This design was run with a modified .lib file in place of the original IHP SG13G2 PDK's. Gate delays, capacitances and power were changed (see the excerpt below), so these are not the results of the original IHP SG13G2. The PDK's .lef, .gds and wire RC files are unchanged.

## src/rtl/tb_fifo_pkg.sv

```systemverilog
// Shared types and constants for the aFIFO read-side drain engine.
package tb_fifo_pkg;

    localparam int DATA_W      = 8;
    localparam int STALL_LIMIT = 255;

    typedef logic [DATA_W-1:0] data_t;

    typedef enum logic [1:0] {
        ST_IDLE  = 2'd0,
        ST_RUN   = 2'd1,
        ST_DRAIN = 2'd2
    } drain_state_e;

    // Saturating step for the 8-bit stall watchdog.
    function automatic logic [7:0] stall_step(input logic [7:0] cnt);
        return (cnt == 8'(STALL_LIMIT)) ? cnt : cnt + 8'd1;
    endfunction

endpackage

```

## src/rtl/fifo_rd_drain_if.sv

```systemverilog
// aFIFO read port plus downstream valid/ready stream, seen from the drain engine.
interface fifo_rd_drain_if #(
    parameter int DATA_WIDTH = 8
);
    logic                  empty;
    logic                  pop;
    logic [DATA_WIDTH-1:0] data_in;
    logic                  m_valid;
    logic [DATA_WIDTH-1:0] m_data;
    logic                  m_ready;

    modport master (
        input  empty, data_in, m_ready,
        output pop, m_valid, m_data
    );

    modport slave (
        output empty, data_in, m_ready,
        input  pop, m_valid, m_data
    );
endinterface

```

## src/rtl/skid_fifo.sv

```systemverilog
// Circular skid buffer with explicit occupancy; head entry is presented directly.
module skid_fifo #(
    parameter int DATA_WIDTH = 8,
    parameter int DEPTH      = 3
) (
    input  logic                       clk,
    input  logic                       rst,
    input  logic                       wr_en,
    input  logic [DATA_WIDTH-1:0]      wr_data,
    input  logic                       rd_en,
    output logic [DATA_WIDTH-1:0]      rd_data,
    output logic [$clog2(DEPTH+1)-1:0] occ
);
    localparam int PTR_W = (DEPTH > 1) ? $clog2(DEPTH) : 1;
    localparam int OCC_W = $clog2(DEPTH + 1);

    logic [DATA_WIDTH-1:0] mem_reg [DEPTH];
    logic [PTR_W-1:0]      head_reg;
    logic [PTR_W-1:0]      tail_reg;
    logic [OCC_W-1:0]      occ_reg;
    logic [OCC_W-1:0]      occ_next;

    function automatic logic [PTR_W-1:0] ptr_inc(input logic [PTR_W-1:0] p);
        return (p == PTR_W'(DEPTH - 1)) ? '0 : p + 1'b1;
    endfunction

    // Simultaneous write and read leave the occupancy unchanged.
    always_comb begin
        occ_next = occ_reg;
        if (wr_en && !rd_en) begin
            occ_next = occ_reg + 1'b1;
        end else if (!wr_en && rd_en) begin
            occ_next = occ_reg - 1'b1;
        end
    end

    always_ff @(posedge clk or negedge rst) begin
        if (!rst) begin
            head_reg <= '0;
            tail_reg <= '0;
            occ_reg  <= '0;
            for (int i = 0; i < DEPTH; i++) begin
                mem_reg[i] <= '0;
            end
        end else begin
            if (wr_en) begin
                mem_reg[tail_reg] <= wr_data;
                tail_reg          <= ptr_inc(tail_reg);
            end
            if (rd_en) begin
                head_reg <= ptr_inc(head_reg);
            end
            occ_reg <= occ_next;
        end
    end

    assign rd_data = mem_reg[head_reg];
    assign occ     = occ_reg;

endmodule

```

## src/rtl/fifo_rd_drain.sv

```systemverilog
// Read-side drain engine: pops the aFIFO under a credit limit, buffers captured
// words in a skid buffer and streams them downstream with a stall watchdog.
module fifo_rd_drain
    import tb_fifo_pkg::*;
#(
    parameter int DATA_WIDTH = $bits(data_t),
    parameter int SKID_DEPTH = 3,
    parameter int CNT_WIDTH  = 16
) (
    input  logic                 clk,
    input  logic                 rst,
    input  logic                 enable,
    fifo_rd_drain_if.master      link,
    output logic                 busy,
    output logic                 done,
    output logic [CNT_WIDTH-1:0] word_cnt,
    output logic                 err_stall
);
    localparam int OCC_W = $clog2(SKID_DEPTH + 1);

    drain_state_e         state_reg;
    drain_state_e         state_next;
    logic                 inflight_reg;
    logic [OCC_W-1:0]     occ;
    logic [OCC_W:0]       pending;
    logic                 accept;
    logic [7:0]           stall_reg;
    logic [7:0]           stall_next;
    logic                 err_reg;
    logic [CNT_WIDTH-1:0] cnt_reg;

    // Credit counts words already owed to the buffer: registered occupancy
    // plus the word whose data arrives this cycle.
    assign pending = {1'b0, occ} + (OCC_W + 1)'(inflight_reg);
    assign link.pop = (state_reg == ST_RUN) && !link.empty &&
                      (pending < (OCC_W + 1)'(SKID_DEPTH));

    assign link.m_valid = (occ != '0);
    assign accept       = link.m_valid && link.m_ready;

    skid_fifo #(
        .DATA_WIDTH (DATA_WIDTH),
        .DEPTH      (SKID_DEPTH)
    ) u_skid (
        .clk     (clk),
        .rst     (rst),
        .wr_en   (inflight_reg),
        .wr_data (link.data_in),
        .rd_en   (accept),
        .rd_data (link.m_data),
        .occ     (occ)
    );

    always_comb begin
        state_next = state_reg;
        done       = 1'b0;
        stall_next = 8'd0;
        case (state_reg)
            ST_IDLE: begin
                if (enable) state_next = ST_RUN;
            end
            ST_RUN: begin
                if (!enable) state_next = ST_DRAIN;
            end
            ST_DRAIN: begin
                if (enable) begin
                    state_next = ST_RUN;
                end else if (!inflight_reg && (occ == '0)) begin
                    state_next = ST_IDLE;
                    done       = 1'b1;
                end
            end
            default: state_next = ST_IDLE;
        endcase
        if (link.m_valid && !link.m_ready) begin
            stall_next = stall_step(stall_reg);
        end
    end

    always_ff @(posedge clk or negedge rst) begin
        if (!rst) begin
            state_reg    <= ST_IDLE;
            inflight_reg <= 1'b0;
            cnt_reg      <= '0;
            stall_reg    <= 8'd0;
            err_reg      <= 1'b0;
        end else begin
            state_reg    <= state_next;
            inflight_reg <= link.pop;
            if (accept) begin
                cnt_reg <= cnt_reg + 1'b1;
            end
            stall_reg <= stall_next;
            if (stall_next == 8'(STALL_LIMIT)) begin
                err_reg <= 1'b1;
            end
        end
    end

    assign busy      = (state_reg != ST_IDLE);
    assign word_cnt  = cnt_reg;
    assign err_stall = err_reg;

endmodule

```

## src/flat_wrapper.sv

```systemverilog
// flat-port wrapper written by rule: the top's interface ports become plain ports
module fifo_rd_drain_flat import tb_fifo_pkg::*;
#(
    parameter int DATA_WIDTH = $bits(data_t),
    parameter int SKID_DEPTH = 3,
    parameter int CNT_WIDTH  = 16
)
  (clk, rst, enable, busy, done, word_cnt, err_stall, link_empty, link_data_in, link_m_ready, link_pop, link_m_valid, link_m_data);
  fifo_rd_drain_if #(.DATA_WIDTH(DATA_WIDTH)) link_i ();
  input  logic clk;
  input  logic rst;
  input  logic enable;
  output logic busy;
  output logic done;
  output logic [CNT_WIDTH-1:0] word_cnt;
  output logic err_stall;
  input wire logic [$bits(link_i.empty)-1:0] link_empty;
  input wire logic [$bits(link_i.data_in)-1:0] link_data_in;
  input wire logic [$bits(link_i.m_ready)-1:0] link_m_ready;
  output wire logic [$bits(link_i.pop)-1:0] link_pop;
  output wire logic [$bits(link_i.m_valid)-1:0] link_m_valid;
  output wire logic [$bits(link_i.m_data)-1:0] link_m_data;
  assign link_i.empty = link_empty;
  assign link_i.data_in = link_data_in;
  assign link_i.m_ready = link_m_ready;
  assign link_pop = link_i.pop;
  assign link_m_valid = link_i.m_valid;
  assign link_m_data = link_i.m_data;
  fifo_rd_drain #(.DATA_WIDTH(DATA_WIDTH), .SKID_DEPTH(SKID_DEPTH), .CNT_WIDTH(CNT_WIDTH)) u_core (.clk(clk), .rst(rst), .enable(enable), .link(link_i), .busy(busy), .done(done), .word_cnt(word_cnt), .err_stall(err_stall));
endmodule
```

## config.mk

```make
export PLATFORM = ihp-sg13g2
export DESIGN_NAME = fifo_rd_drain_flat
export DESIGN_NICKNAME = d
export VERILOG_FILES = /design/src/rtl/tb_fifo_pkg.sv /design/src/rtl/fifo_rd_drain_if.sv /design/src/rtl/skid_fifo.sv /design/src/rtl/fifo_rd_drain.sv /design/src/flat_wrapper.sv
export SDC_FILE = /design/constraint.sdc
export NUM_CORES = 1
export LEC_CHECK = 0
export BUFFER_PORTS_ARGS = -buffer_cell sg13g2_buf_2
export CORE_MARGIN = 20
export CORE_UTILIZATION = 25
export CTS_BUF_LIST = sg13g2_buf_8 sg13g2_buf_16
export DETAILED_ROUTE_END_ITERATION = 16
export GPL_TIMING_DRIVEN = 1
export LIB_FILES = /design/modified/sg13g2_stdcell_typ_1p20V_25C.lib
export PLACE_DENSITY = 0.42
export SLEW_MARGIN = 25
export SYNTH_ARGS = -nofsm -noshare
export SYNTH_HDL_FRONTEND = slang
export SYNTH_SLANG_ARGS = --single-unit
export TNS_END_PERCENT = 1
```

## constraint.sdc

```tcl
create_clock -name clk -period 1.7 [get_ports clk]
set_clock_uncertainty 0.15 [all_clocks]
set_input_delay 0.34 -clock clk [delete_from_list [all_inputs] [get_ports clk]]
set_output_delay 0.34 -clock clk [all_outputs]
set_load 0.1 [all_outputs]
```

## ihp-sg13g2_excerpts/config.mk

```make
# Some lines of ihp-sg13g2/config.mk
# The design's config.mk overrides what is set with ?=.
export DONT_USE_CELLS += \
sg13g2_lgcp_1 \
sg13g2_sighold \
sg13g2_slgcp_1 \
sg13g2_dfrbp_2
export MIN_ROUTING_LAYER    ?= Metal2
export MAX_ROUTING_LAYER    ?= Metal5
```

## ihp-sg13g2_excerpts/tech.lef

```lef
# Some lines of ihp-sg13g2/lef/sg13g2_tech.lef
LAYER Metal2
  TYPE ROUTING ;
  DIRECTION VERTICAL ;
  PITCH 0.48 ;
  WIDTH 0.20 ;
END Metal2
LAYER Metal3
  TYPE ROUTING ;
  DIRECTION HORIZONTAL ;
  PITCH 0.42 ;
  WIDTH 0.20 ;
END Metal3
LAYER Metal4
  TYPE ROUTING ;
  DIRECTION VERTICAL ;
  PITCH 0.48 ;
  WIDTH 0.20 ;
END Metal4
LAYER Metal5
  TYPE ROUTING ;
  DIRECTION HORIZONTAL ;
  PITCH 0.42 ;
  WIDTH 0.20 ;
END Metal5
# Some lines of ihp-sg13g2/lef/sg13g2_stdcell.lef
SITE CoreSite
  CLASS CORE ;
  SIZE 0.48 BY 3.78 ;
END CoreSite
```

## ihp-sg13g2_excerpts/setRC.tcl

```tcl
# Some lines of ihp-sg13g2/setRC.tcl
# kohm/um and pF/um, for estimates until the routed wires are extracted.
set_layer_rc -layer Metal2 -resistance 2.53519E-03 -capacitance 1.69121E-04
set_layer_rc -layer Metal3 -resistance 1.54329E-03 -capacitance 1.82832E-04
set_layer_rc -layer Metal4 -resistance 6.31424E-04 -capacitance 1.66454E-04
set_layer_rc -layer Metal5 -resistance 6.84051E-04 -capacitance 8.57431E-05
set_wire_rc -signal -resistance 2.07259E-03 -capacitance 1.73072E-04
set_wire_rc -clock -resistance 2.48603E-03 -capacitance 1.44812E-04
```

## ihp-sg13g2_excerpts/modified/cells.lib

```liberty
/* modified .lib (not the original values) */
/* Excerpt of the modified library that the flow read. It holds, for a selection of cell families,
   the type with the most instances after synthesis of the first run. Some cells of the worst setup
   path after synthesis of the first run are included. Delay tables are given for some arcs of that
   path, cut to the rows and columns near its slews and loads. Further tables are examples, with
   their first few index points only. Everything else is left out. */
/* /design/modified/sg13g2_stdcell_typ_1p20V_25C.lib (modified) */
library (sg13g2_stdcell_typ_1p20V_25C) {
  delay_model : table_lookup;
  capacitive_load_unit (1,pf);
  leakage_power_unit : "1pW";
  time_unit : "1ns";
  voltage_unit : "1V";
  nom_voltage : 1.2;
  power_lut_template (POWER_7x7ds1) {
    variable_1 : input_transition_time;
    variable_2 : total_output_net_capacitance;
  }
  lu_table_template (TIMING_DELAY_7x7ds1) {
    variable_1 : input_net_transition;
    variable_2 : total_output_net_capacitance;
  }
  power_lut_template (passive_POWER_7x1ds1) {
    variable_1 : input_transition_time;
  }
  cell (sg13g2_a21oi_1) {
    area : 9.072;
    cell_leakage_power : 116.767;
    pin (Y) {
      direction : "output";
      function : "!((A1*A2)+B1)";
      timing () {
        related_pin : "A1";
        timing_sense : negative_unate;
        timing_type : combinational;
        cell_rise (TIMING_DELAY_7x7ds1) {
          index_1 ("0.0186, 0.0966, 0.174");
          index_2 ("0.001, 0.0234, 0.039");
          values ( \
            "0.0652052, 0.248397, 0.373543", \
            "0.10098, 0.293515, 0.41925", \
            "0.120564, 0.331448, 0.458783" \
          );
        }
      }
    }
    pin (A1) {
      direction : "input";
      capacitance : 0.00253169;
    }
    pin (A2) {
      direction : "input";
      capacitance : 0.00256157;
    }
    pin (B1) {
      direction : "input";
      capacitance : 0.00241776;
    }
  }
  cell (sg13g2_and2_1) {
    area : 9.072;
    cell_leakage_power : 152.747;
    pin (X) {
      direction : "output";
      function : "(A*B)";
      timing () {
        related_pin : "A";
        timing_sense : positive_unate;
        timing_type : combinational;
        cell_rise (TIMING_DELAY_7x7ds1) {
          index_1 ("0.0186, 0.0966, 0.174");
          index_2 ("0.001, 0.0234");
          values ( \
            "0.0994462, 0.202623", \
            "0.147731, 0.252368", \
            "0.179416, 0.285293" \
          );
        }
      }
    }
    pin (A) {
      direction : "input";
      capacitance : 0.00256799;
    }
    pin (B) {
      direction : "input";
      capacitance : 0.00256148;
    }
  }
  cell (sg13g2_buf_1) {
    area : 7.2576;
    cell_leakage_power : 135.69;
    pin (X) {
      direction : "output";
      function : "A";
      timing () {
        related_pin : "A";
        timing_sense : positive_unate;
        timing_type : combinational;
        cell_fall (TIMING_DELAY_7x7ds1) {
          index_1 ("0.0186, 0.0966");
          index_2 ("0.0648, 0.108, 0.18, 0.3");
          values ( \
            "0.29825, 0.441258, 0.679206, 1.07613", \
            "0.349442, 0.492467, 0.732509, 1.12712" \
          );
        }
      }
    }
    pin (A) {
      direction : "input";
      capacitance : 0.00233129;
    }
  }
  cell (sg13g2_dfrbpq_1) {
    area : 48.9888;
    cell_leakage_power : 342.046;
    pin (Q) {
      direction : "output";
      function : "IQ";
      timing () {
        related_pin : "CLK";
        timing_sense : non_unate;
        timing_type : rising_edge;
        cell_fall (TIMING_DELAY_7x7ds1) {
          index_1 ("0.0186, 0.0966");
          index_2 ("0.001, 0.0234");
          values ( \
            "0.138857, 0.188206", \
            "0.172705, 0.222168" \
          );
        }
      }
    }
    pin (CLK) {
      direction : "input";
      capacitance : 0.00293586;
      internal_power () {
        rise_power (passive_POWER_7x1ds1) {
          index_1 ("0.0186, 0.0966");
          values ( \
            "0.00961072, 0.00927463" \
          );
        }
      }
    }
    pin (D) {
      direction : "input";
      capacitance : 0.0015048;
    }
    pin (RESET_B) {
      direction : "input";
      capacitance : 0.00539186;
    }
    ff (IQ,IQN) {
      clear : "RESET_B'";
      clocked_on : "CLK";
      next_state : "D";
    }
  }
  cell (sg13g2_inv_1) {
    area : 5.4432;
    cell_leakage_power : 63.0032;
    pin (Y) {
      direction : "output";
      function : "!(A)";
      timing () {
        related_pin : "A";
        timing_sense : negative_unate;
        timing_type : combinational;
        cell_rise (TIMING_DELAY_7x7ds1) {
          index_1 ("0.0186, 0.0966");
          index_2 ("0.001, 0.0234, 0.039");
          values ( \
            "0.0211816, 0.0874438, 0.131981", \
            "0.0410284, 0.1312, 0.177512" \
          );
        }
      }
    }
    pin (A) {
      direction : "input";
      capacitance : 0.00232263;
    }
  }
  cell (sg13g2_mux2_1) {
    area : 18.144;
    cell_leakage_power : 241.412;
    pin (X) {
      direction : "output";
      function : "(!S*A0)+(S*A1)";
      timing () {
        related_pin : "A0";
        timing_sense : positive_unate;
        timing_type : combinational;
        cell_rise (TIMING_DELAY_7x7ds1) {
          index_1 ("0.0186, 0.0966, 0.174");
          index_2 ("0.001, 0.0234, 0.039");
          values ( \
            "0.0769849, 0.1458, 0.189055", \
            "0.111591, 0.18073, 0.22408", \
            "0.13514, 0.20515, 0.248638" \
          );
        }
      }
      internal_power () {
        related_pin : "S";
        rise_power (POWER_7x7ds1) {
          index_1 ("0.0186, 0.0966, 0.174");
          index_2 ("0.001, 0.0234");
          values ( \
            "0.00962138, 0.0100248", \
            "0.00952456, 0.00990753", \
            "0.00949148, 0.00979941" \
          );
        }
      }
    }
    pin (A0) {
      direction : "input";
      capacitance : 0.00239127;
    }
    pin (A1) {
      direction : "input";
      capacitance : 0.00248076;
    }
    pin (S) {
      direction : "input";
      capacitance : 0.00434327;
    }
  }
  cell (sg13g2_nand2_1) {
    area : 7.2576;
    cell_leakage_power : 59.3093;
    pin (Y) {
      direction : "output";
      function : "!(A*B)";
      timing () {
        related_pin : "A";
        timing_sense : negative_unate;
        timing_type : combinational;
        cell_rise (TIMING_DELAY_7x7ds1) {
          index_1 ("0.0186, 0.0966");
          index_2 ("0.001, 0.0234");
          values ( \
            "0.027716, 0.10597", \
            "0.0533208, 0.158006" \
          );
        }
      }
    }
    pin (A) {
      direction : "input";
      capacitance : 0.0031168;
    }
    pin (B) {
      direction : "input";
      capacitance : 0.00321637;
    }
  }
  cell (sg13g2_nor2b_1) {
    area : 9.072;
    cell_leakage_power : 169.335;
    pin (Y) {
      direction : "output";
      function : "!(A+!B_N)";
    }
    pin (A) {
      direction : "input";
      capacitance : 0.0026019;
    }
    pin (B_N) {
      direction : "input";
      capacitance : 0.00201668;
    }
  }
  cell (sg13g2_nor4_1) {
    area : 10.8864;
    pin (Y) {
      direction : "output";
      function : "!(A+B+C+D)";
      timing () {
        related_pin : "C";
        timing_sense : negative_unate;
        timing_type : combinational;
        cell_rise (TIMING_DELAY_7x7ds1) {
          index_1 ("0.174, 0.3294, 0.6408, 1.263");
          index_2 ("0.039, 0.0648, 0.108");
          values ( \
            "0.754687, 1.13778, 1.77757", \
            "0.819202, 1.20228, 1.84719", \
            "0.945522, 1.33579, 1.97728", \
            "1.15767, 1.58053, 2.24286" \
          );
        }
      }
    }
    pin (A) {
      direction : "input";
      capacitance : 0.00265821;
    }
    pin (B) {
      direction : "input";
      capacitance : 0.00267267;
    }
    pin (C) {
      direction : "input";
      capacitance : 0.00264537;
    }
    pin (D) {
      direction : "input";
      capacitance : 0.00252101;
    }
  }
  cell (sg13g2_o21ai_1) {
    area : 9.072;
    cell_leakage_power : 132.972;
    pin (Y) {
      direction : "output";
      function : "!((A1+A2)*B1)";
      timing () {
        related_pin : "A1";
        timing_sense : negative_unate;
        timing_type : combinational;
        cell_rise (TIMING_DELAY_7x7ds1) {
          index_1 ("0.0186, 0.0966, 0.174");
          index_2 ("0.001, 0.0234");
          values ( \
            "0.0802098, 0.268352", \
            "0.114418, 0.307238", \
            "0.136661, 0.340518" \
          );
        }
      }
    }
    pin (A1) {
      direction : "input";
      capacitance : 0.00306811;
    }
    pin (A2) {
      direction : "input";
      capacitance : 0.00303995;
    }
    pin (B1) {
      direction : "input";
      capacitance : 0.00292076;
    }
  }
  cell (sg13g2_or2_1) {
    area : 9.072;
    cell_leakage_power : 140.172;
    pin (X) {
      direction : "output";
      function : "(A+B)";
    }
    pin (A) {
      direction : "input";
      capacitance : 0.00274031;
    }
    pin (B) {
      direction : "input";
      capacitance : 0.0025498;
    }
  }
  cell (sg13g2_or2_2) {
    area : 10.8864;
    pin (X) {
      direction : "output";
      function : "(A+B)";
      timing () {
        related_pin : "A";
        timing_sense : positive_unate;
        timing_type : combinational;
        cell_fall (TIMING_DELAY_7x7ds1) {
          index_1 ("0.0186, 0.0966");
          index_2 ("0.001, 0.0468");
          values ( \
            "0.188088, 0.310468", \
            "0.235911, 0.359106" \
          );
        }
      }
    }
    pin (A) {
      direction : "input";
      capacitance : 0.00272626;
    }
    pin (B) {
      direction : "input";
      capacitance : 0.00253483;
    }
  }
  cell (sg13g2_xnor2_1) {
    area : 14.5152;
    cell_leakage_power : 192.819;
    pin (Y) {
      direction : "output";
      function : "!(A^B)";
      timing () {
        related_pin : "A";
        timing_sense : non_unate;
        timing_type : combinational;
        cell_rise (TIMING_DELAY_7x7ds1) {
          index_1 ("0.0186, 0.0966, 0.174");
          index_2 ("0.001, 0.0234");
          values ( \
            "0.0864898, 0.2964", \
            "0.130281, 0.347547", \
            "0.157485, 0.391724" \
          );
        }
      }
      internal_power () {
        related_pin : "B";
        rise_power (POWER_7x7ds1) {
          index_1 ("0.0186, 0.0966");
          index_2 ("0.001, 0.0234, 0.039");
          values ( \
            "0.00596599, 0.0059412, 0.00580585", \
            "0.0057131, 0.00583134, 0.00580261" \
          );
        }
      }
    }
    pin (A) {
      direction : "input";
      capacitance : 0.00556557;
    }
    pin (B) {
      direction : "input";
      capacitance : 0.00503743;
    }
  }
}
```

Results with the modified .lib:
Cells and area after synthesis of the first run, for the excerpt's cell types
- cells by type (library cell ; number ; area of all instances (µm²)):
    dfrbpq_1 ; 58 ; 2841.4
    mux2_1 ; 24 ; 435.5
    nand2_1 ; 18 ; 130.6
    a21oi_1 ; 17 ; 154.2
    xnor2_1 ; 16 ; 232.2
    o21ai_1 ; 15 ; 136.1
    nor2b_1 ; 12 ; 108.9
    inv_1 ; 8 ; 43.5
    buf_1 ; 7 ; 50.8
    and2_1 ; 4 ; 36.3
    or2_1 ; 3 ; 27.2
    nor4_1 ; 2 ; 21.8
    or2_2 ; 1 ; 10.9
    types not in the excerpt (12) ; 41 ; 448.2
    all cells ; 226 ; 4677.5

Slew, load and delay along the worst setup path after synthesis of the first run
No wires, ideal clock.
- path type: register to output
- clock arrival at the launching flip-flop: 0.0000 ns
- arc by arc (library cell ; timing arc ; edge in and out ; input slew (ns) ; fanout ; output load (pF) ; cell delay (ns) ; arrival at the output (ns)):
    dfrbpq_1 ; CLK -> Q ; rise -> fall ; 0.0000 ; 6 ; 0.0197 ; 0.1719 ; 0.1719
    or2_2 ; A -> X ; fall -> fall ; 0.0612 ; 1 ; 0.0023 ; 0.2177 ; 0.3896
    buf_1 ; A -> X ; fall -> fall ; 0.0506 ; 6 ; 0.1144 ; 0.4836 ; 0.8732
    nor4_1 ; C -> Y ; fall -> rise ; 0.5264 ; 1 ; 0.1000 ; 1.8105 ; 2.6837
- arrival: 2.6837 ns
- required time: 1.2100 ns
- slack: -1.4737 ns

Results with the modified .lib:
==> results of run 1 <==
[logic make-up (layout without fill, tap and decap cells)]
family / after synthesis / after routing / share of synthesized area
compound gates: 34 / 34 / 0.0675
xor+xnor: 21 / 21 / 0.0652
buf+inv: 16 / 108 / 0.0233
flops: 58 / 58 / 0.607
mux: 24 / 24 / 0.0931
simple gates: 73 / 73 / 0.144
[stage by stage]
step	area (sq um)	worst slack, ps	std cells	util
floorplan	4700	-475	226	-
global placement	5560	-10.3	284	0.308
detailed placement	5560	-19.6	284	0.308
CTS	6560	-323	318	0.364
global route	6570	-381	318	0.364
finish	6570	-262	318	0.364
[cell type report]
class                   instances  share of cell area
repair buffers                 77               0.173
clock buffers                  17               0.114
inverters                       8             0.00663
clock inverters                 6             0.00497
multi-input cells             152               0.268
flip-flops and latches         58               0.434
[worst max-delay path, cell delays in order, from the launching register on]
cell             delay, ps
sg13g2_dfrbpq_2        200
sg13g2_buf_8           140
sg13g2_nor2b_1          70
sg13g2_a21oi_1          60
sg13g2_o21ai_1         290
sg13g2_buf_16          260
[how the worst min path moves through the flow]
stage	to	startpoint	slack, ps
after floorplan	u_core.state_reg[0]	u_core.state_reg[0]	120
after global routing	u_core.u_skid.head_reg[1]	link_m_ready	130
after global placement	u_core.u_skid.mem_reg[19]	u_core.u_skid.mem_reg[19]	130
final	u_core.u_skid.head_reg[1]	link_m_ready	120
after detailed placement	u_core.u_skid.mem_reg[17]	u_core.u_skid.mem_reg[17]	130
after CTS	u_core.u_skid.head_reg[1]	link_m_ready	110
[layer usage]
layer / part of all wire / wire, um / track usage / vias up
Metal3: 0.42 / 3510 / 0.0596 / 5
Metal4: 0.0012 / 10 / 0 / 0
Metal5: 0 / 0 / 0 / -
Metal1: - / - / - / 1004
Metal2: 0.57 / 4750 / 0.100 / 787
[power by group through the flow]
| stage | Sequential (mW) | Clock, mW | Combinational, mW |
|---|---|---|---|
| 5_1_grt | 2.37 | 1.95 | 2.45 |
| 4_1_cts | 2.33 | 1.89 | 2.36 |
| 3_5_place_dp | 2.34 | 0 | 2.32 |
| 6_report | 2.32 | 1.86 | 2.34 |
| 2_1_floorplan | 2.52 | 0 | 1.16 |
| 3_3_place_gp | 2.34 | 0 | 2.32 |
[cell usage in the layout (no fill, tap or decap), drive strengths merged]
| master | instances |
|---|---|
| and2 | 4 |
| and4 | 2 |
| a21o | 2 |
| nor3 | 6 |
| nand4 | 4 |
| nand3 | 11 |
| xnor2 | 16 |
| or2 | 4 |
| inv | 14 |
| nand2 | 19 |
| nor2 | 2 |
| buf | 84 |
| xor2 | 5 |
| nor2b | 12 |
| nand2b | 4 |
| nor4 | 3 |
| dfrbpq | 58 |
| and3 | 2 |
| a21oi | 17 |
| dlygate4sd3 | 10 |
| mux2 | 24 |
| o21ai | 15 |
[what timing repair did]
item / 4_1_cts / 5_1_grt
endpoints found under the hold margin: 27 / 0
setup endpoints to repair: 11 / 11
setup buffers: 1 / 0
hold buffers: 10 / 0
pin swaps: 3 / 1
resized for setup: 11 / 2
==> results.ini, run 1 <==
[placed_design]
numPortBuffers=41
post-dp-hpwl_um=6000
globalplace.congestion=0.486

[routing]
wire_per_inst_um=26.0
dr.first_iter.drc_count=46
avgViaCountPerCell=5.65
route.vias.total=1796
detailedRoute.firstPassIterationCount=2
detail_route.drc_violations=0
drtAntennaViolNets=0
routed_wirelength_um=8270

[sta]
unrepaired_setup_endpoints_after_global_routing=yes
timing.final.crit_period_ps=1960
drv_fanout=1
tightestPinTransition_ps=375
final_report_hold_violation_count=0
maxSlewViolCount=0
final.hold.worst_slack_ps=124
final-setup-viol-count=10
timing.max_slew.rel_slack=0.850
fmax_ghz=0.510
worst_slack_ps=-262
min_period_over_period=1.15
setup_tns_ps=-2000

[global_routing]
number_of_antenna_violations_at_the_first_check_in_global_routing=0
grt.total_usage=0.0388
grt_pass1_wl_um=13200
grt_overflow_total=0
pin_count_of_the_biggest_net_entering_global_routing=17
number_of_global_route_vias_before_repair=1999

[run_status]
violations_in_the_final_reports=max-fanout violations, negative setup slack
outcome=finished with violations

[synthesis]
netlist_top_cells_count=sg13g2_dfrbpq_1 (58), sg13g2_mux2_1 (24), sg13g2_nand2_1 (18), sg13g2_a21oi_1 (17), sg13g2_xnor2_1 (16)
post-synth-top-area-cell=sg13g2_dfrbpq_1
ys_top_cells_by_area=sg13g2_dfrbpq_1 (61%), sg13g2_mux2_1 (9.3%), sg13g2_xnor2_1 (5.0%), sg13g2_a21oi_1 (3.3%), sg13g2_o21ai_1 (2.9%)
seq_area_frac_synth=0.607
post_synth_net_total=239
synthMostInstantiatedCell=sg13g2_dfrbpq_1
synth_seq_cells=58
number_of_warning_messages_in_the_yosys_log=1
synth.distinct_cells=25
netlist.area_leader.share=0.607
synthCells=226
postSynth.topFlopCell=sg13g2_dfrbpq_1
cell_area_after_synthesis_sq_um=4680
post_synth.cell_area_avg_sq_um=20.7

[power_and_ir_drop]
power_frac_seq=0.356
power.switching_fraction=0.313
combPwrFrac=0.359
power_density_over_the_cells_nw_per_um2=993
totalPowerFinal_mw=6.52
share_clk_of_total_power=0.285
leakage_component_of_the_power_nw=627
power.internal_mw=4.48
irDropWorstVdd_v=0.00668
netSwitchingPower_mw=2.04

[cells_and_area]
multi_input_area_sq_um=1760
drive_gt1_frac=0.258
nets=327
final-seq-area_sq_um=2850
largest_reg_flops=24
antenna-diode-count=0
area_growth_syn_to_layout_pct=40.5
nFillCells=1141

[min_path]
hold_depth=4
hold_path_class=input pin to register

[clock_network]
cts_made_buffers=17
clkTransAtPathRegs_ps=40
tritoncts_clock_tree=built
clock_net_sink_count=58
cts_max_level=4
insertion_delay_ps=460
clk_root_buffer_cell=sg13g2_buf_8
ctsLongestPathBuffers=2

[floorplan]
core-area_sq_um=18000
placement_rows=35
floorplan.io_pins=42
die_height_um=177
number_of_well_taps=0
floorplan.die_area_sq_um=31300
start_util=0.259
die_w_um=177

[worst_setup_path]
r2r_slack_ps=200
timing.setup.critical_path_class=register to output port
r2r-end=u_core.word_cnt[9]
worst-r2r-cell-count=5
crit_path_start_kind=register
critPathCapture=link_m_data[0]
worstPathMaxFanout=8
critical_path.endpoint_type=output port
r2r_start=u_core.u_skid.occ[0]
crit_start=u_core.u_skid.head_reg[0]
worst-endpoint-required_ps=1210
worstPathArrival_ps=1470

[flow_run]
maxCapViolations=0

Note: power is estimated with default switching activity, not from simulation.
==> run 2: changes to the inputs <==
--- a/config.mk
+++ b/config.mk
@@ -7,12 +7,13 @@
 export LEC_CHECK = 0
 export BUFFER_PORTS_ARGS = -buffer_cell sg13g2_buf_2
 export CORE_MARGIN = 20
-export CORE_UTILIZATION = 25
+export CORE_UTILIZATION = 45
 export CTS_BUF_LIST = sg13g2_buf_8 sg13g2_buf_16
 export DETAILED_ROUTE_END_ITERATION = 16
 export GPL_TIMING_DRIVEN = 1
 export LIB_FILES = /design/modified/sg13g2_stdcell_typ_1p20V_25C.lib
-export PLACE_DENSITY = 0.42
+export PLACE_DENSITY = 0.69
+export RECOVER_POWER = 25
 export SLEW_MARGIN = 25
 export SYNTH_ARGS = -nofsm -noshare
 export SYNTH_HDL_FRONTEND = slang
Results with the modified .lib:
==> run 2 against run 1 <==
Compared with the run above:
- the flow still finishes with violations (max-fanout violations, negative setup slack)
- first-iteration DRC count increased by 57%
- die area decreased by 36%
- largest power group is now registers
- power decreased by 0.15%
- setup slack improved by 25 ps
- wire length decreased by 6.2%
- highest routed layer is now Metal5
- clock power about the same
- non-clock buffer count increased by 1
- register-to-register slack improved by 20 ps
==> results.ini, run 2 (same netlist as run 1, synthesis figures left out) <==
[floorplan]
die_height_um=142  ; was 177 um
core-area_sq_um=10000  ; was 18,000 sq um
die_w_um=142  ; was 177 um
start_util=0.468  ; was 0.259
floorplan.io_pins=42  ; unchanged
placement_rows=26  ; was 35
floorplan.die_area_sq_um=20200  ; was 31,300 sq um
number_of_well_taps=0  ; unchanged

[placed_design]
post-dp-hpwl_um=5620  ; was 6000 um
numPortBuffers=41  ; unchanged
globalplace.congestion=0.495  ; was 0.486
post-place-cells=285  ; was 284

[routing]
wire_per_inst_um=24.3  ; was 26.0 um
drtAntennaViolNets=0  ; unchanged
detail_route.drc_violations=0  ; unchanged
avgViaCountPerCell=5.68  ; was 5.65
detailedRoute.firstPassIterationCount=4  ; was 2
dr.first_iter.drc_count=72  ; was 46
routed_wirelength_um=7750  ; was 8270 um
route.vias.total=1812  ; was 1,796

[worst_setup_path]
cp_slowest_stage_delay_ps=250  ; was 290 ps
worst-endpoint-required_ps=1210  ; about the same
r2r_start=u_core.word_cnt[7]  ; was u_core.u_skid.occ[0]
crit_path_start_kind=register  ; unchanged
r2r_slack_ps=220  ; was 200 ps
worst-r2r-cell-count=4  ; was 5
crit_start=u_core.u_skid.head_reg[0]  ; unchanged
worstPathArrival_ps=1450  ; was 1470 ps
critical_path.cell_chain=buf_8 > nor2b_1 > a21oi_1 > o21ai_1 > buf_16  ; unchanged
critical_path.endpoint_type=output port  ; unchanged
worstPathMaxFanout=7  ; was 8
r2r-end=u_core.word_cnt[15]  ; was u_core.word_cnt[9]
critical-path-slowest-cell=sg13g2_o21ai_1  ; unchanged
timing.setup.critical_path_class=register to output port  ; unchanged

[cells_and_area]
layout.cells.most_common_list=sg13g2_dfrbpq_1 (54), sg13g2_buf_2 (33), sg13g2_mux2_1 (24), sg13g2_buf_16 (24), sg13g2_buf_1 (21)  ; was sg13g2_dfrbpq_1 (53), sg13g2_buf_2 (35), sg13g2_mux2_1 (24), sg13g2_buf_16 (24), sg13g2_nand2_1 (18)
largest_reg_flops=24  ; unchanged
drive_gt1_frac=0.241  ; was 0.258
area_growth_syn_to_layout_pct=40.0  ; was 40.5%
nFillCells=445  ; was 1,141
instances_no_fill=319  ; was 318
final_common_cell=sg13g2_dfrbpq_1  ; unchanged
antenna-diode-count=0  ; unchanged
nets=328  ; was 327
final_util=0.655  ; was 0.364

[global_routing]
number_of_global_route_vias_before_repair=1906  ; was 1,999
grt.total_usage=0.0567  ; was 0.0388
grt_overflow_total=0  ; unchanged
grt_pass1_wl_um=12100  ; was 13,200 um
number_of_antenna_violations_at_the_first_check_in_global_routing=0  ; unchanged
pin_count_of_the_biggest_net_entering_global_routing=17  ; unchanged

[min_path]
holdCritStartpoint=link_m_ready  ; unchanged
worstHoldEndpoint=u_core.u_skid.head_reg[1]  ; unchanged
hold_path_class=input pin to register  ; unchanged
hold_depth=4  ; unchanged

[power_and_ir_drop]
share_clk_of_total_power=0.284  ; was 0.285
power.switching_fraction=0.313  ; about the same
netSwitchingPower_mw=2.04  ; about the same
power_frac_seq=0.357  ; was 0.356
combPwrFrac=0.358  ; was 0.359
irDropWorstVdd_v=0.0135  ; was 0.00668 V
power.internal_mw=4.48  ; about the same
leakage_component_of_the_power_nw=245  ; was 627 nW
power_density_over_the_cells_nw_per_um2=995  ; was 993 nW/um^2
totalPowerFinal_mw=6.51  ; was 6.52 mW

[clock_network]
clkTransAtPathRegs_ps=50  ; was 40 ps
cts_made_buffers=17  ; unchanged
cts_max_level=4  ; unchanged
tritoncts_clock_tree=built  ; unchanged
clk_root_buffer_cell=sg13g2_buf_8  ; unchanged
ctsLongestPathBuffers=2  ; unchanged
clock_net_sink_count=58  ; unchanged
insertion_delay_ps=460  ; about the same

[sta]
setup_tns_ps=-1980  ; was -2000 ps
unrepaired_setup_endpoints_after_global_routing=yes  ; unchanged
tightestPinTransition_ps=405  ; was 375 ps
min_period_over_period=1.14  ; was 1.15
final-setup-viol-count=10  ; unchanged
timing.max_slew.rel_slack=0.839  ; was 0.850
timing.final.crit_period_ps=1940  ; was 1960 ps
worst_slack_ps=-237  ; was -262 ps
final_report_hold_violation_count=0  ; unchanged
fmax_ghz=0.516  ; was 0.510 GHz
drv_fanout=1  ; unchanged
maxSlewViolCount=0  ; unchanged

[flow_run]
maxCapViolations=0  ; unchanged

[run_status]
outcome=finished with violations  ; unchanged
violations_in_the_final_reports=max-fanout violations, negative setup slack  ; unchanged

==> run 2: changes by cell type in the layout (fill, tap and decap cells not counted), sizes merged <==
cell  previous run  this run
buf             84        85
==> run 2: repair_timing <==
action                                  4_1_cts  5_1_grt
setup buffers                                 0        1
pin swaps                                     3        2
endpoints found under the setup margin       11       11
hold endpoints to repair                     27        0
gates resized for setup                      14        1
hold buffers                                 10        0
==> run 2: layer usage <==
layer	track usage	wire, um	part of all wire
Metal5	0	14	0.0018
Metal4	0	103	0.013
Metal3	0.0837	3110	0.40
Metal2	0.151	4520	0.58
==> run 2: cell type report <==
cell class                 count  area, sq um  area share
sequential                    58         2850       0.435
multi-input combinational    152         1760       0.269
timing repair buffer          78         1110       0.170
clock buffer                  17          749       0.114
inverter                       8         43.5     0.00665
clock inverter                 6         32.7     0.00499
==> run 2: worst max path at each step <==
| stage | slack [ps] | to |
|---|---|---|
| floorplan | -470 | done |
| global placement | 90 | u_core.word_cnt[4] |
| detailed placement | 50 | u_core.word_cnt[9] |
| CTS | -270 | link_m_data[2] |
| global route | -350 | link_m_data[2] |
| finish | -240 | link_m_data[5] |
==> run 2: power groups by stage <==
stage	sequential (mW)	combinational [mW]	clock [mW]
after global routing	2.37	2.43	1.93
final	2.33	2.33	1.85
after floorplan	2.52	1.16	0
after detailed placement	2.35	2.28	0
after global placement	2.34	2.28	0
after CTS	2.33	2.34	1.87
==> run 2: stage by stage <==
stage          worst slack [ps]  hold slack (ps)  instance area (sq um)
4_1_cts                    -267             39.3                   6570
2_1_floorplan              -475              118                   4700
5_1_grt                    -348              154                   6550
6_report                   -237              134                   6550
3_5_place_dp               52.8              135                   5560
3_3_place_gp               92.3              132                   5560
==> run 2: critical path, delay by kind of cell (launching register included) <==
family                 cells  cell delay (ps)
buffers and inverters      2              380
AO/OA/AOI/OAI              2              310
flip-flops                 1              210
AND/OR/NAND/NOR            1               80
==> run 3: changes to the inputs <==
--- a/config.mk
+++ b/config.mk
@@ -12,7 +12,7 @@
 export DETAILED_ROUTE_END_ITERATION = 16
 export GPL_TIMING_DRIVEN = 1
 export LIB_FILES = /design/modified/sg13g2_stdcell_typ_1p20V_25C.lib
-export PLACE_DENSITY = 0.69
+export PLACE_DENSITY = 0.81
 export RECOVER_POWER = 25
 export SLEW_MARGIN = 25
 export SYNTH_ARGS = -nofsm -noshare
Results with the modified .lib:
==> run 3 against run 2 <==
Compared with the run above:
- the run still ends with max-fanout violations, negative setup slack unresolved
- cell count is 0.31% higher
- largest power group is now combinational logic
- sequential power about the same
- power increased by 2.2%
- hold slack improved by 13 ps
- critical path depth is the same
==> results.ini, run 3 (same netlist as run 1, synthesis figures left out) <==
[run_status]
outcome=finished with violations  ; unchanged
violations_in_the_final_reports=max-fanout violations, negative setup slack  ; unchanged

[clock_network]
ctsLongestPathBuffers=2  ; unchanged
tritoncts_clock_tree=built  ; unchanged
clock_net_sink_count=58  ; unchanged
clk_root_buffer_cell=sg13g2_buf_8  ; unchanged
cts_made_buffers=17  ; unchanged
cts_max_level=4  ; unchanged
insertion_delay_ps=460  ; about the same
clkTransAtPathRegs_ps=50  ; about the same

[sta]
drv_fanout=1  ; unchanged
timing.max_slew.rel_slack=0.836  ; was 0.839
final_report_hold_violation_count=0  ; unchanged
final-setup-viol-count=10  ; unchanged
final.hold.worst_slack_ps=147  ; was 134 ps
setup_tns_ps=-2540  ; was -1980 ps
tightestPinTransition_ps=411  ; was 405 ps
unrepaired_setup_endpoints_after_global_routing=yes  ; unchanged
timing.final.crit_period_ps=2050  ; was 1940 ps
worst_slack_ps=-349  ; was -237 ps
maxSlewViolCount=0  ; unchanged
fmax_ghz=0.488  ; was 0.516 GHz
min_period_over_period=1.21  ; was 1.14

[power_and_ir_drop]
leakage_component_of_the_power_nw=250  ; was 245 nW
totalPowerFinal_mw=6.65  ; was 6.51 mW
netSwitchingPower_mw=2.15  ; was 2.04 mW
power.switching_fraction=0.323  ; was 0.313
combPwrFrac=0.365  ; was 0.358
share_clk_of_total_power=0.280  ; was 0.284
power_density_over_the_cells_nw_per_um2=1000  ; was 995 nW/um^2
power_frac_seq=0.355  ; was 0.357
power.internal_mw=4.51  ; was 4.48 mW
irDropWorstVdd_v=0.00709  ; was 0.0135 V

[worst_setup_path]
worst-endpoint-required_ps=1210  ; about the same
worst_path_dominant_cell_family=buffers and inverters  ; unchanged
cp_slowest_stage_delay_ps=320  ; was 250 ps
critical_path.endpoint_type=output port  ; unchanged
crit_path_start_kind=register  ; unchanged
worstPathMaxFanout=6  ; was 7
timing.setup.critical_path_class=register to output port  ; unchanged
r2r_slack_ps=50  ; was 220 ps
worst-r2r-cell-count=4  ; unchanged
critical_path.cell_chain=buf_8 > nor2b_2 > a21oi_2 > o21ai_1 > buf_16  ; was buf_8 > nor2b_1 > a21oi_1 > o21ai_1 > buf_16
timing.critical_path.depth=5  ; unchanged
worstPathArrival_ps=1560  ; was 1450 ps
critical-path-slowest-cell=sg13g2_o21ai_1  ; unchanged
critical_path_buf_inv_count=2  ; unchanged

[floorplan]
die_w_um=142  ; unchanged
floorplan.io_pins=42  ; unchanged
die_height_um=142  ; unchanged
start_util=0.468  ; unchanged
floorplan.die_area_sq_um=20200  ; unchanged
number_of_well_taps=0  ; unchanged
core-area_sq_um=10000  ; unchanged
placement_rows=26  ; unchanged

[global_routing]
grt_pass1_wl_um=14900  ; was 12,100 um
grt_overflow_total=0  ; unchanged
grt.total_usage=0.0698  ; was 0.0567
pin_count_of_the_biggest_net_entering_global_routing=17  ; unchanged
number_of_global_route_vias_before_repair=2069  ; was 1,906
number_of_antenna_violations_at_the_first_check_in_global_routing=0  ; unchanged

[routing]
detail_route.drc_violations=0  ; unchanged
wl_metal3_um=3420  ; was 3110 um
wl_metal2_um=5990  ; was 4520 um
route.vias.total=2015  ; was 1,812
routed_wirelength_um=9750  ; was 7750 um
sum_of_metal4_wire_segment_lengths_after_detailed_routing_um=339  ; was 103 um
dr.first_iter.drc_count=142  ; was 72
avgViaCountPerCell=6.30  ; was 5.68
topRoutingLayerUsed=Metal4  ; was Metal5
drtAntennaViolNets=0  ; unchanged
wire_per_inst_um=30.5  ; was 24.3 um
detailedRoute.firstPassIterationCount=4  ; unchanged

[cells_and_area]
layout.cells.most_common_list=sg13g2_dfrbpq_1 (54), sg13g2_buf_2 (33), sg13g2_mux2_1 (24), sg13g2_buf_16 (24), sg13g2_buf_1 (19)  ; was sg13g2_dfrbpq_1 (54), sg13g2_buf_2 (33), sg13g2_mux2_1 (24), sg13g2_buf_16 (24), sg13g2_buf_1 (21)
instances_no_fill=320  ; was 319
drive_gt1_frac=0.275  ; was 0.241
antenna-diode-count=0  ; unchanged
area_growth_syn_to_layout_pct=41.6  ; was 40.0%
finalInstanceArea_sq_um=6620  ; was 6550 sq um
nets=329  ; was 328
final_util=0.662  ; was 0.655
final_common_cell=sg13g2_dfrbpq_1  ; unchanged
largest_reg_flops=24  ; unchanged

[placed_design]
post-place-cells=283  ; was 285
numPortBuffers=41  ; unchanged
dpl_cell_area_sq_um=5530  ; was 5560 sq um
post-dp-hpwl_um=5730  ; was 5620 um
detailedPlace.worstSlack_ps=-39.7  ; was 52.8 ps
globalplace.congestion=0.502  ; was 0.495

[flow_run]
maxCapViolations=0  ; unchanged

[min_path]
hold_path_class=input pin to async pin  ; was input pin to register

run 3: area by class of cell:
| cell class | count | area [sq um] |
|---|---|---|
| clock buffer | 17 | 749 |
| clock inverter | 6 | 32.7 |
| fill | 406 | 3380 |
| inverter | 8 | 43.5 |
| multi-input combinational | 152 | 1790 |
| sequential | 58 | 2850 |
| timing repair buffer | 79 | 1160 |
run 3: power by group through the flow:
stage,sequential (mW),clock (mW),combinational (mW)
4_1_cts,2.35,1.87,2.42
5_1_grt,2.40,1.93,2.52
3_3_place_gp,2.33,0,2.25
6_report,2.36,1.86,2.43
3_5_place_dp,2.34,0,2.27
2_1_floorplan,2.52,0,1.16
run 3: worst register-to-register path: cells and delay by family (launching register included):
kind | cells | stage delay (ps)
AOI/OAI and AO/OA | 1 | 200
DFF | 1 | 220
and+or+nand+nor | 3 | 930
run 3: worst paths after layout:
kind                                                start                         to
worst min register to register  u_core.u_skid.mem_reg[14]  u_core.u_skid.mem_reg[14]
min in group clk                             link_m_ready         u_core.word_cnt[6]
worst max register to register        u_core.stall_reg[1]        u_core.stall_reg[3]
worst min-delay path                                  rst  u_core.u_skid.mem_reg[15]
worst max-delay path            u_core.u_skid.head_reg[0]             link_m_data[2]
max in group asynchronous                             rst         u_core.word_cnt[5]
run 3: per-layer routing:
metal | GRT usage | vias to the layer above
Metal3 | 0.0878 | 49
Metal4 | 0.00282 | 0
Metal1 | - | 1011
Metal2 | 0.204 | 955
Metal5 | 0 | -
run 3: what timing repair did:
action                                 in CTS  in global routing
setup endpoints to repair                  11                 13
endpoints found under the hold margin      27                  0
hold buffers                               10                  0
pin swaps                                   5                  4
gates resized for setup                    26                  3
setup buffers                               4                  0
